[src/rtl/count_sched_pkg.sv]
// Shared types and constants for the count_sched burst scheduler.
//   sched_state_t : scheduler FSM states (IDLE, RUN, DONE)
//   CH0 / CH1     : channel select encodings driven onto Slt
//   LEN_W_DEF     : default burst-length / remaining-count width
//   STAT_W_DEF    : default completed-burst counter width
package count_sched_pkg;

    typedef enum logic [1:0] {
        IDLE = 2'd0,
        RUN  = 2'd1,
        DONE = 2'd2
    } sched_state_t;

    localparam logic CH0 = 1'b0;
    localparam logic CH1 = 1'b1;

    localparam int unsigned LEN_W_DEF  = 8;
    localparam int unsigned STAT_W_DEF = 16;

endpackage

[src/rtl/count_sched_rr_arb2.sv]
// rr_arb2: purely combinational 2-input round-robin picker.
// Ports:
//   req       in  [1:0] request vector (bit n = channel n)
//   ptr       in        channel that wins when both request
//   gnt_valid out       at least one request present
//   gnt_idx   out       index of the winning channel
module rr_arb2
    import count_sched_pkg::*;
(
    input  logic [1:0] req,
    input  logic       ptr,
    output logic       gnt_valid,
    output logic       gnt_idx
);

    // A lone requester always wins; a tie goes to the pointer.
    always_comb begin
        gnt_valid = |req;
        gnt_idx   = CH0;
        if (req == 2'b11) begin
            gnt_idx = ptr;
        end else if (req[1]) begin
            gnt_idx = CH1;
        end
    end

endmodule

[src/rtl/count_sched.sv]
// count_sched: two-channel round-robin burst scheduler driving En/Slt of the
// dual up-counter datapath for exactly the granted burst length.
// Ports:
//   Clk, Reset      clock (rising edge), asynchronous active-high reset
//   Req0/Len0       channel-0 request (held until Ack0) and burst length
//   Req1/Len1       channel-1 request (held until Ack1) and burst length
//   Pause           stalls enable issue and the remaining count while in RUN
//   Ack0/Ack1       one-cycle completion pulse per channel
//   En/Slt          count enable and channel select to the datapath
//   Busy            high whenever the scheduler is not IDLE
//   Bursts0/Bursts1 per-channel completed-burst counters, present only when
//                   COUNT_SCHED_STAT_EN is defined
// All outputs are registered.
module count_sched
    import count_sched_pkg::*;
#(
    parameter int unsigned LEN_W  = LEN_W_DEF
`ifdef COUNT_SCHED_STAT_EN
  , parameter int unsigned STAT_W = STAT_W_DEF
`endif
) (
    input  logic             Clk,
    input  logic             Reset,
    input  logic             Req0,
    input  logic [LEN_W-1:0] Len0,
    input  logic             Req1,
    input  logic [LEN_W-1:0] Len1,
    input  logic             Pause,
    output logic             Ack0,
    output logic             Ack1,
    output logic             En,
    output logic             Slt,
    output logic             Busy
`ifdef COUNT_SCHED_STAT_EN
  , output logic [STAT_W-1:0] Bursts0,
    output logic [STAT_W-1:0] Bursts1
`endif
);

    sched_state_t     state_q;
    logic             gnt_q;
    logic             rr_ptr_q;
    logic [LEN_W-1:0] rem_q;

    logic             arb_valid;
    logic             arb_idx;
    logic [LEN_W-1:0] arb_len;

    rr_arb2 u_arb (
        .req       ({Req1, Req0}),
        .ptr       (rr_ptr_q),
        .gnt_valid (arb_valid),
        .gnt_idx   (arb_idx)
    );

    // Length of whichever channel the arbiter would grant this cycle.
    assign arb_len = arb_idx ? Len1 : Len0;

    // Scheduler FSM with registered outputs.
    always_ff @(posedge Clk or posedge Reset) begin
        if (Reset) begin
            state_q  <= IDLE;
            gnt_q    <= CH0;
            rr_ptr_q <= CH0;
            rem_q    <= '0;
            Ack0     <= 1'b0;
            Ack1     <= 1'b0;
            En       <= 1'b0;
            Slt      <= CH0;
            Busy     <= 1'b0;
        end else begin
            Ack0 <= 1'b0;
            Ack1 <= 1'b0;
            En   <= 1'b0;
            case (state_q)
                IDLE: begin
                    if (arb_valid) begin
                        gnt_q <= arb_idx;
                        Slt   <= arb_idx;
                        rem_q <= arb_len;
                        Busy  <= 1'b1;
                        // A zero-length burst skips RUN and just acknowledges.
                        state_q <= (arb_len == '0) ? DONE : RUN;
                    end
                end
                RUN: begin
                    if (!Pause) begin
                        En    <= 1'b1;
                        rem_q <= rem_q - LEN_W'(1);
                        if (rem_q == LEN_W'(1)) begin
                            state_q <= DONE;
                        end
                    end
                end
                DONE: begin
                    if (gnt_q == CH0) begin
                        Ack0 <= 1'b1;
                    end else begin
                        Ack1 <= 1'b1;
                    end
                    // The channel just served loses the next tie.
                    rr_ptr_q <= ~gnt_q;
                    Busy     <= 1'b0;
                    state_q  <= IDLE;
                end
                default: begin
                    Busy    <= 1'b0;
                    state_q <= IDLE;
                end
            endcase
        end
    end

`ifdef COUNT_SCHED_STAT_EN
    // Completed-burst counters, bumped in the DONE cycle; wrap naturally.
    always_ff @(posedge Clk or posedge Reset) begin
        if (Reset) begin
            Bursts0 <= '0;
            Bursts1 <= '0;
        end else if (state_q == DONE) begin
            if (gnt_q == CH0) begin
                Bursts0 <= Bursts0 + STAT_W'(1);
            end else begin
                Bursts1 <= Bursts1 + STAT_W'(1);
            end
        end
    end
`endif

endmodule

[config.mk]
export PLATFORM = asap7
export DESIGN_NAME = count_sched
export DESIGN_NICKNAME = d
export VERILOG_FILES = /design/src/rtl/count_sched_pkg.sv /design/src/rtl/count_sched_rr_arb2.sv /design/src/rtl/count_sched.sv
export SDC_FILE = /design/constraint.sdc
export NUM_CORES = 1
export LEC_CHECK = 0
export ABC_AREA = 1
export BUFFER_PORTS_ARGS = -buffer_cell BUFx2_ASAP7_75t_R
export CAP_MARGIN = 0
export CORE_MARGIN = 2
export CORE_UTILIZATION = 45
export CORNER = TC
export DETAILED_ROUTE_END_ITERATION = 10
export PLACE_DENSITY = 0.68
export SLEW_MARGIN = 20
export SYNTH_ARGS = -nofsm -noshare
export SYNTH_HDL_FRONTEND = slang
export SYNTH_HIERARCHICAL = 1
export SYNTH_MINIMUM_KEEP_SIZE = 0
export SYNTH_SLANG_ARGS = --single-unit
[constraint.sdc]
# times in ps, capacitances in fF
create_clock -name Clk -period 328 [get_ports Clk]
set_clock_uncertainty 10 [all_clocks]
set_input_delay 16.4 -clock Clk [delete_from_list [all_inputs] [get_ports Clk]]
set_output_delay 16.4 -clock Clk [all_outputs]
set_load 5 [all_outputs]
==> metrics.csv, run 1 <==
stage,metric,value,unit
status,status,finished clean,
place,port_buffers,25,
cts,clock_latency,44,ps
yosys,synth_ff_type,DFFASRHQNx1,
sta,post-route-period-util,87.0,%
sta,slew-limit-headroom,56.6,%
min_path,min_path_type,input port to flip-flop,
yosys,syn-cell-area,18.6,um^2
global_routing,grt_pass1_wl,579,um
cts,cts_buffers,3,
power_and_ir_drop,power.density,17800,nW/um^2
sta,hold_viol,0,
worst_setup_path,crit_path_top_delay_cell,DFFASRHQNx1,
yosys,avgSynthCellArea,0.122,um^2
global_routing,grt-ovfl-total,0,
worst_setup_path,worstPathMaxFanout,9,
yosys,yosysTopAreaCell,DFFASRHQNx1,
cts,clock_sinks,16,
layout,fin_nets,219,
worst_setup_path,worstPathRequired,344,ps
detailed_routing,postRouteAntennaNets,0,
layout,fillers,233,
detailed_routing,drtIter0Drc,5,
floorplanning,design.core.area,39.6,um^2
cts,ctsLongestPathBuffers,2,
cts,cts_root_buf,BUFx2,
floorplanning,die_w,10.4,um
floorplanning,ios,26,
cts,path_clk_slew,29,ps
yosys,async_flop_share,100,%
detailed_routing,routed_wl,336,um
detailed_routing,vias_per_cell,5.44,
worst_setup_path,critical_path_arrival,302,ps
cts,htreeDepth,1,
global_routing,grt_pass1_vias,1292,
layout,syn_to_final_growth,22.3,%
worst_setup_path,reg2reg_setup_slack,43,ps
worst_setup_path,endpoint,state_q[0],
power_and_ir_drop,peakVddDrop,5.12,mV
sta,max_freq,3510,MHz
worst_setup_path,cp-start-kind,flip-flop,
floorplanning,num_rows,23,
yosys,synth.area.top_cells,"DFFASRHQNx1 (33%), NOR2x1 (22%), OAI21x1 (8.2%), NAND2x1 (7.1%), OAI22x1 (4.7%)",
yosys,ys_ff_latch,16,
detailed_routing,vias,1323,
power_and_ir_drop,p_leak,0.0136,uW
cts,cts.repair.resized,0,
worst_setup_path,cp.buffers_inverters,3,
layout,drive_gt1_share,25.9,%
yosys,synth_top_area_share,32.6,%
place,dpl.cell_count,236,
floorplanning,start_util,47.0,%
place,place_congestion,0.487,
worst_setup_path,max_stage_delay,60,ps
worst_setup_path,crit_chain,INVx1 > INVx1 > AOI21x1 > BUFx3 > NAND2x1 > OAI21x1 > NOR2x1 > NAND2x1 > NOR2x1 > OAI21x1,
cts,cts_tree,done,
sta,min_period,285,ps
worst_setup_path,timing.rr.end,state_q[0],
yosys,synth_cells,152,
yosys,yosys_warnings,33,
floorplanning,die_area,109,um^2
global_routing,grt_max_degree,17,
layout,antenna-diode-count,0,
sta,hold_ws,2.64,ps
job,cap_violations,0,
sta,rsz0062_at_grt,false,
yosys,yosysUniqueCellTypes,23,
global_routing,grt_use_total,3.99,%
sta,setup-tns-final,0,ps
worst_setup_path,worst-path-stages,10,
worst_setup_path,r2r-start,rr_ptr_q,
worst_setup_path,crit_path_end_kind,flip-flop,
worst_setup_path,reg2reg_depth,10,
worst_setup_path,crit_type,flip-flop to flip-flop,
yosys,seq_area_frac_synth,32.6,%
sta,setup_viol_count_final,0,
worst_setup_path,worstSetupStartpoint,rr_ptr_q,
detailed_routing,wire_per_inst,1.38,um
sta,drv_slew,0,
worst_setup_path,cp_top_family,compound AO/OA/AOI/OAI gates,
place,post-dp-hpwl,295,um
detailed_routing,drc,0,
sta,tightest_slew,139,ps
layout,fin_cells,243,
detailed_routing,drt-pass1-iter-count,2,
floorplanning,dieHeight,10.4,um
-- stage by stage --
| step | worst slack, ps | util (%) | instance area, um^2 | power, uW |
|---|---|---|---|---|
| 3_5_place_dp | 42.5 | 55.9 | 22.1 | 370 |
| 5_1_grt | 26.9 | 57.4 | 22.7 | 424 |
| 6_report | 42.7 | 57.4 | 22.7 | 405 |
| 4_1_cts | 40.7 | 57.4 | 22.7 | 408 |
| 2_1_floorplan | 68.1 | - | 19.2 | 345 |
| 3_3_place_gp | 49.4 | 55.9 | 22.1 | 367 |
-- how the worst min path moves through the flow --
stage,startpoint,to,slack [ps],cells past startpoint
after global placement,Pause,En,32,2
after global routing,Len0[2],rem_q[2],3,5
final,Len0[2],rem_q[2],3,5
after detailed placement,Pause,En,33,2
after CTS,Len0[2],rem_q[2],2,5
after floorplan,Pause,En,5,1
-- cells by family after synthesis --
family	after synthesis	synth area share (%)
flops	16	32.6
other cells	1	0.235
simple gates	74	37.2
buf+inv	25	7.76
compound gates	36	22.2
-- worst reg2reg max path, delay by kind of cell (launching register included) --
kind            cells  stage delay (ps)
flops               1               60
simple gates        4               60
compound gates      3               70
buf+inv             3               69
-- cells in the final DEF (no fill, tap or decap), types with 2 or more instances in the layout --
cell type and count:
BUFx2 31, NAND2x1 15, NAND2x2 2, TIEHIx1 16
OAI22x1 6, NOR2x2 3, INVx1 18, DFFASRHQNx1 16
OAI21x1 13, OR2x2 2, AOI21x1 6, OA21x2 4
AND2x2 2, NOR2x1 46, AND3x1 2, INVx2 2
AO21x1 6
-- final cells by class --
cell class	instances	area, um^2	share of cell area (%)
multi-input combinational	110	11.0	48.6
clock buffer	4	0.394	1.73
timing repair buffer	29	2.13	9.36
inverter	22	1.06	4.68
tie	16	0.700	3.08
sequential	16	6.07	26.7
tap	46	1.34	5.90
-- power by group --
group	internal, uW	switching, uW
sequential	94.0	25.0
clock	19.6	18.3
combinational	89.0	159
-- flip-flops by register name (all words and copies together) (netlist names) --
register,cells
gnt_q,1
Busy,1
Ack0,1
state_q,2
rem_q,8
Ack1,1
En,1
rr_ptr_q,1
-- timing repair --
action | CTS | global route
setup buffers | 0 | 0
endpoints found under the hold margin | 17 | 0
hold buffers | 3 | 0
-- cells in the mapped netlist (all sizes together), types with 2 or more instances --
master / instances
NOR2: 49
INV: 22
NAND2: 17
DFFASRHQN: 16
OAI21: 13
AO21: 7
AOI21: 6
OAI22: 6
OA21: 4
BUF: 3
AND2: 2
AND3: 2
OR2: 2
-- per-layer routing --
metal	routed length, um	share of wire [%]	GRT usage [%]	vias to the layer above
M1	-	-	-	549
M2	143	43	8.54	708
M3	154	46	7.68	56
M4	28	8.3	1.72	10
M5	10	3.0	1.51	0
M6	0	0	0	0
M7	0	0	0	-
No activity file was read; power rests on OpenSTA's default activity.
==> run 2: changes to the inputs <==
- PLACE_DENSITY: 0.68 -> 0.67
- SLEW_MARGIN: 20 -> 15
- SYNTH_HIERARCHICAL: 1 -> default
- SYNTH_MINIMUM_KEEP_SIZE: 0 -> default
==> run 2 against run 1 <==
- the run now ends with hold timing unresolved
- clock power fell by 2%
- power about the same
- area after synthesis up 18%
- critical path depth fell by 2
- worst setup slack better by 17 ps
- maximum frequency up 6.2%
- hold slack got worse by 2.7 ps
- sequential share of layout area is 3.5 points lower
- cell count increased by 12%
- clock-buffer cell count is the same
- critical endpoint unchanged
- largest cell class unchanged
==> metrics.csv, run 2 <==
stage,metric,value,unit
yosys,yosysUniqueCellTypes,27,
layout,layout_common_cells,"NAND2x1 (32), BUFx2 (31), INVx1 (28)",
job,cap_violations,0,
yosys,yosysTopAreaCell,DFFASRHQNx1,
sta,setup-tns-final,0,ps
layout,multi_input_comb_area,13.7,um^2
worst_setup_path,crit_chain,NAND2x2 > BUFx6f > NAND3x1 > NAND2x1 > NOR2x1 > NAND2x1 > NOR2x1 > OAI21x1,
floorplanning,ios,26,
yosys,synth.area.top_cells,"DFFASRHQNx1 (28%), NAND2x1 (13%), NAND3x1 (12%), OAI21x1 (10%), NOR2x1 (8.0%)",
status,violations,hold timing,
floorplanning,start_util,46.8,%
yosys,yosys_warnings,1,
yosys,synth_ff_type,DFFASRHQNx1,
worst_setup_path,worstPathMaxFanout,9,
layout,fillers,282,
sta,hold_ws,-0.0993,ps
sta,setup_viol_count_final,0,
cts,clock_sinks,16,
worst_setup_path,cp-start-kind,flip-flop,
worst_setup_path,max_stage_delay,80,ps
power_and_ir_drop,p_leak,0.0158,uW
detailed_routing,wl_m3,174,um
sta,min_period,268,ps
worst_setup_path,cp_top_family,simple AND/OR/NAND/NOR gates,
cts,cts_root_buf,BUFx2,
worst_setup_path,cp.buffers_inverters,1,
sta,max_freq,3720,MHz
yosys,ys_top_cells_by_count,"NAND2x1 (32), INVx1 (28), NOR2x1 (20), OAI21x1 (19)",
detailed_routing,drt-pass1-iter-count,2,
place,place_congestion,0.527,
yosys,ys_ff_latch,16,
floorplanning,num_rows,25,
cts,ctsLongestPathBuffers,2,
sta,slew-limit-headroom,58.3,%
cts,cts_buffers,3,
worst_setup_path,worstPathRequired,347,ps
detailed_routing,wl_m4,24,um
layout,top_regs,"rem_q (8), state_q (2)",
global_routing,grt_max_degree,17,
global_routing,grt_pass1_vias,1430,
power_and_ir_drop,power.density,15500,nW/um^2
detailed_routing,wl_m2,154,um
sta,rsz0062_at_grt,false,
detailed_routing,vias_per_cell,5.41,
yosys,syn-cell-area,21.9,um^2
sta,tightest_slew,133,ps
sta,hold_viol,1,
layout,drive_gt1_share,25.1,%
worst_setup_path,crit_type,flip-flop to flip-flop,
layout,syn_to_final_growth,19.7,%
detailed_routing,drc,0,
yosys,async_flop_share,100,%
global_routing,grt-ovfl-total,0,
floorplanning,design.core.area,46.7,um^2
worst_setup_path,critical_path_arrival,288,ps
floorplanning,dieHeight,11.0,um
worst_setup_path,crit_path_top_delay_cell,DFFASRHQNx1,
global_routing,grt_use_total,3.98,%
cts,cts.repair.resized,0,
cts,htreeDepth,1,
power_and_ir_drop,peakVddDrop,3.14,mV
floorplanning,die_area,120,um^2
place,post-dp-hpwl,322,um
yosys,avgSynthCellArea,0.123,um^2
layout,final-seq-area,6.07,um^2
place,port_buffers,25,
detailed_routing,routed_wl,369,um
cts,path_clk_slew,29,ps
layout,fin_nets,245,
detailed_routing,vias,1476,
cts,clock_latency,44,ps
detailed_routing,postRouteAntennaNets,0,
layout,largest_reg_flops,8,
power_and_ir_drop,power,405,uW
layout,largest-register,rem_q,
yosys,synth.most_common_cell,NAND2x1,
detailed_routing,wire_per_inst,1.35,um
sta,drv_slew,0,
yosys,synth_top_area_share,27.8,%
status,status,"complete, but fails checks",
floorplanning,die_w,11.0,um
detailed_routing,drtIter0Drc,22,
worst_setup_path,crit_path_end_kind,flip-flop,
min_path,min_path_type,input port to flip-flop,
yosys,seq_area_frac_synth,27.8,%
cts,cts_tree,done,
yosys,synth_cells,177,
global_routing,grt_pass1_wl,649,um
sta,post-route-period-util,81.9,%
layout,final_common_cell,NAND2x1,
layout,antenna-diode-count,0,
==> run 2: cells by family (layout without fill, tap and decap cells) <==
family,Yosys count,in the layout,synth area share (%)
AND/OR/NAND/NOR,86,86,43.0
AO/OA/AOI/OAI,38,38,19.5
buffers and inverters,36,67,9.54
flip-flops,16,16,27.8
other,1,16,0.200
==> run 2: final timing paths <==
check | end | slack, ps | depth (start not counted) | from
min in group asynchronous | Ack0 | 6 | 3 | Reset
worst max register to register | state_q[0] | 60 | 8 | rr_ptr_q
worst min-delay path | rem_q[0] | -0.1 | 5 | Len0[0]
worst min register to register | Ack1 | 51 | 1 | gnt_q
worst max-delay path | state_q[0] | 60 | 8 | rr_ptr_q
max in group asynchronous | rem_q[2] | 273 | 3 | Reset
==> run 2: layout make-up <==
class | count | area share, %
inverter | 31 | 5.46
multi-input combinational | 124 | 52.2
tie | 16 | 2.68
clock buffer | 4 | 1.51
timing repair buffer | 32 | 9.36
sequential | 16 | 23.2
tap | 50 | 5.57
==> run 2: report_power, final <==
group / internal (uW) / switching [uW] / leakage, uW / total [uW]
sequential: 93.2 / 24.4 / 0.00278 / 118
combinational: 92.4 / 158 / 0.0125 / 250
clock: 19.6 / 17.7 / 0.000443 / 37.3
total: 205 / 200 / 0.0158 / 405
==> run 2: metrics by stage <==
stage | std cells | hold WS, ps | utilization, % | cell area [um^2] | setup slack [ps]
5_1_grt | 273 | 0.0266 | 56.1 | 26.2 | 46.2
6_report | 273 | -0.0993 | 56.1 | 26.2 | 59.5
3_5_place_dp | 266 | 28.6 | 54.8 | 25.5 | 54.8
3_3_place_gp | 266 | 28.6 | 54.8 | 25.5 | 58.5
4_1_cts | 273 | 0.0982 | 56.1 | 26.2 | 57.3
2_1_floorplan | 192 | 6.13 | - | 22.5 | 66.2
==> run 2: metal layers <==
metal	vias to the layer above	GRT usage (%)	share of wire [%]
M3	53	7.74	47
M5	0	1.48	4.3
M2	776	8.93	42
M6	0	0	0
M4	14	1.12	6.5
M7	-	0	0
M1	633	-	-
==> run 2: worst register-to-register path: cells and delay by family (launching register included) <==
family | cells | stage delay (ps)
simple gates | 6 | 118
compound gates | 1 | 13
flops | 1 | 80
buf+inv | 1 | 34
==> run 2: repair_timing <==
| action | CTS | global route |
|---|---|---|
| endpoints found under the hold margin | 17 | 0 |
| hold buffers | 3 | 0 |
| endpoints found under the setup margin | 0 | 0 |
| setup buffers | 0 | 0 |
==> run 3: changes to the inputs <==
- clock period: 328 -> 270 ps (I/O delays scaled with it)
==> run 3 against run 2 <==
- cell count increased by 6.6%
- the flow now finishes without violations
- flip-flop and latch count unchanged
- register-to-register slack got worse by 47 ps
- sequential share of layout area decreased by 1.4 points
- non-clock buffer count increased by 18
- clock power increased by 27%
==> metrics.csv, run 3 (synthesized netlist as in run 2, its figures left out) <==
stage,metric,value,unit
status,status,finished clean,
detailed_routing,drt-pass1-iter-count,2,
sta,min_period,257,ps
floorplanning,die_area,120,um^2
global_routing,grt_pass1_wl,673,um
place,preCtsSetupSlack,4.47,ps
global_routing,grt-ovfl-total,0,
floorplanning,design.core.area,46.7,um^2
layout,fin_nets,263,
cts,path_clk_slew,31,ps
cts,cts_buffers,3,
detailed_routing,wire_per_inst,1.34,um
layout,largest-register,rem_q,
sta,setup-tns-final,0,ps
worst_setup_path,crit_type,flip-flop to flip-flop,
global_routing,m4_usage,1.31,%
worst_setup_path,cp.buffers_inverters,1,
layout,fillers,268,
global_routing,grt_pass1_vias,1536,
power_and_ir_drop,peakVddDrop,4.13,mV
floorplanning,die_w,11.0,um
job,cap_violations,0,
power_and_ir_drop,p_leak,0.0179,uW
floorplanning,num_rows,25,
global_routing,m2_usage,8.18,%
worst_setup_path,crit_path_top_delay_cell,DFFASRHQNx1,
floorplanning,dieHeight,11.0,um
global_routing,busiest_layer,M3,
sta,post-route-period-util,95.3,%
layout,top_regs,"rem_q (8), state_q (2)",
worst_setup_path,cp_common_cell,NAND2x2,
place,post-dp-hpwl,334,um
sta,hold_viol,0,
sta,slew-limit-headroom,57.9,%
sta,drv_slew,0,
layout,largest_reg_flops,8,
layout,final_common_cell,BUFx2,
layout,layout_common_cells,"BUFx2 (36), NAND2x1 (31), INVx1 (28)",
power_and_ir_drop,power,525,uW
sta,setup_viol_count_final,0,
sta,tightest_slew,135,ps
worst_setup_path,max_stage_delay,75,ps
global_routing,grt_use_total,4.13,%
detailed_routing,vias_per_cell,5.31,
detailed_routing,drtIter0Drc,20,
power_and_ir_drop,power.density,18900,nW/um^2
cts,cts_root_buf,BUFx2,
cts,cts_tree,done,
layout,drive_gt1_share,31.1,%
detailed_routing,routed_wl,391,um
worst_setup_path,worstPathMaxFanout,8,
layout,syn_to_final_growth,27.1,%
worst_setup_path,critical_path_arrival,274,ps
cts,ctsLongestPathBuffers,2,
detailed_routing,vias,1546,
floorplanning,ios,26,
detailed_routing,drc,0,
worst_setup_path,crit_chain,NAND2x2 > BUFx6f > NAND2x2 > NAND2x2 > NAND2x2 > NOR2x1 > NAND2x1 > NOR2x1 > OAI21x1,
worst_setup_path,cp_top_family,simple AND/OR/NAND/NOR gates,
global_routing,grt_max_degree,17,
cts,htreeDepth,1,
floorplanning,start_util,46.8,%
detailed_routing,postRouteAntennaNets,0,
sta,max_freq,3890,MHz
sta,finalWorstSetupSlack,12.7,ps
min_path,min_path_type,input port to asynchronous set/reset pin,
worst_setup_path,crit_path_end_kind,flip-flop,
sta,rsz0062_at_grt,false,
worst_setup_path,cp-start-kind,flip-flop,
place,place_congestion,0.535,
cts,clock_sinks,16,
layout,antenna-diode-count,0,
place,port_buffers,25,
cts,clock_latency,44,ps
global_routing,gr-usage-m3,8.72,%
worst_setup_path,worstPathRequired,287,ps
[run 3: worst paths after layout]
path | endpoint | slack, ps | startpoint | cells after the start
setup reg to reg | state_q[0] | 13 | rr_ptr_q | 9
max in group asynchronous | rem_q[5] | 219 | Reset | 3
hold reg to reg | state_q[1] | 51 | state_q[0] | 1
setup / recovery | state_q[0] | 13 | rr_ptr_q | 9
hold / removal | Busy | 1 | Reset | 3
min in group Clk | En | 3 | Pause | 4
[run 3: per-stage QoR]
| step | instance area, um^2 | hold slack [ps] | util (%) | std cells |
|---|---|---|---|---|
| global route | 27.8 | 2.14 | 59.5 | 291 |
| detailed placement | 26.1 | 25.5 | 56.0 | 272 |
| floorplan | 22.5 | 3.23 | - | 192 |
| global placement | 26.1 | 25.5 | 56.0 | 272 |
| CTS | 27.0 | 0.866 | 57.9 | 283 |
| finish | 27.8 | 1.16 | 59.5 | 291 |
[run 3: timing repair]
action	CTS	global route
hold endpoints to repair	21	1
endpoints found under the setup margin	0	2
setup buffers	0	7
resized for setup	0	1
hold buffers	7	1
[run 3: power by group]
part | total, uW | switching [uW] | internal (uW)
clock | 47.2 | 23.3 | 23.8
combinational | 337 | 200 | 137
sequential | 140 | 27.2 | 113
total | 525 | 251 | 274
[run 3: area by class of cell]
cell class	instances	area (um^2)	area share, %
flip-flops and latches	16	6.07	21.8
well taps	50	1.46	5.25
repair buffers	50	4.01	14.4
inverters	31	1.43	5.14
clock buffers	4	0.394	1.42
tie cells	16	0.700	2.52
multi-input cells	124	13.7	49.4
[run 3: worst min-delay path, delay by kind of cell]
| kind | cells | cell delay, ps |
|---|---|---|
| buffers and inverters | 3 | 85 |
[run 3: metal layers]
| layer | vias up | share of wire [%] | routed length [um] |
|---|---|---|---|
| M6 | 0 | 0 | 0 |
| M7 | - | 0 | 0 |
| M3 | 61 | 50 | 195 |
| M2 | 802 | 38 | 149 |
| M5 | 0 | 4.9 | 19 |
| M4 | 14 | 6.9 | 27 |
| M1 | 669 | - | - |
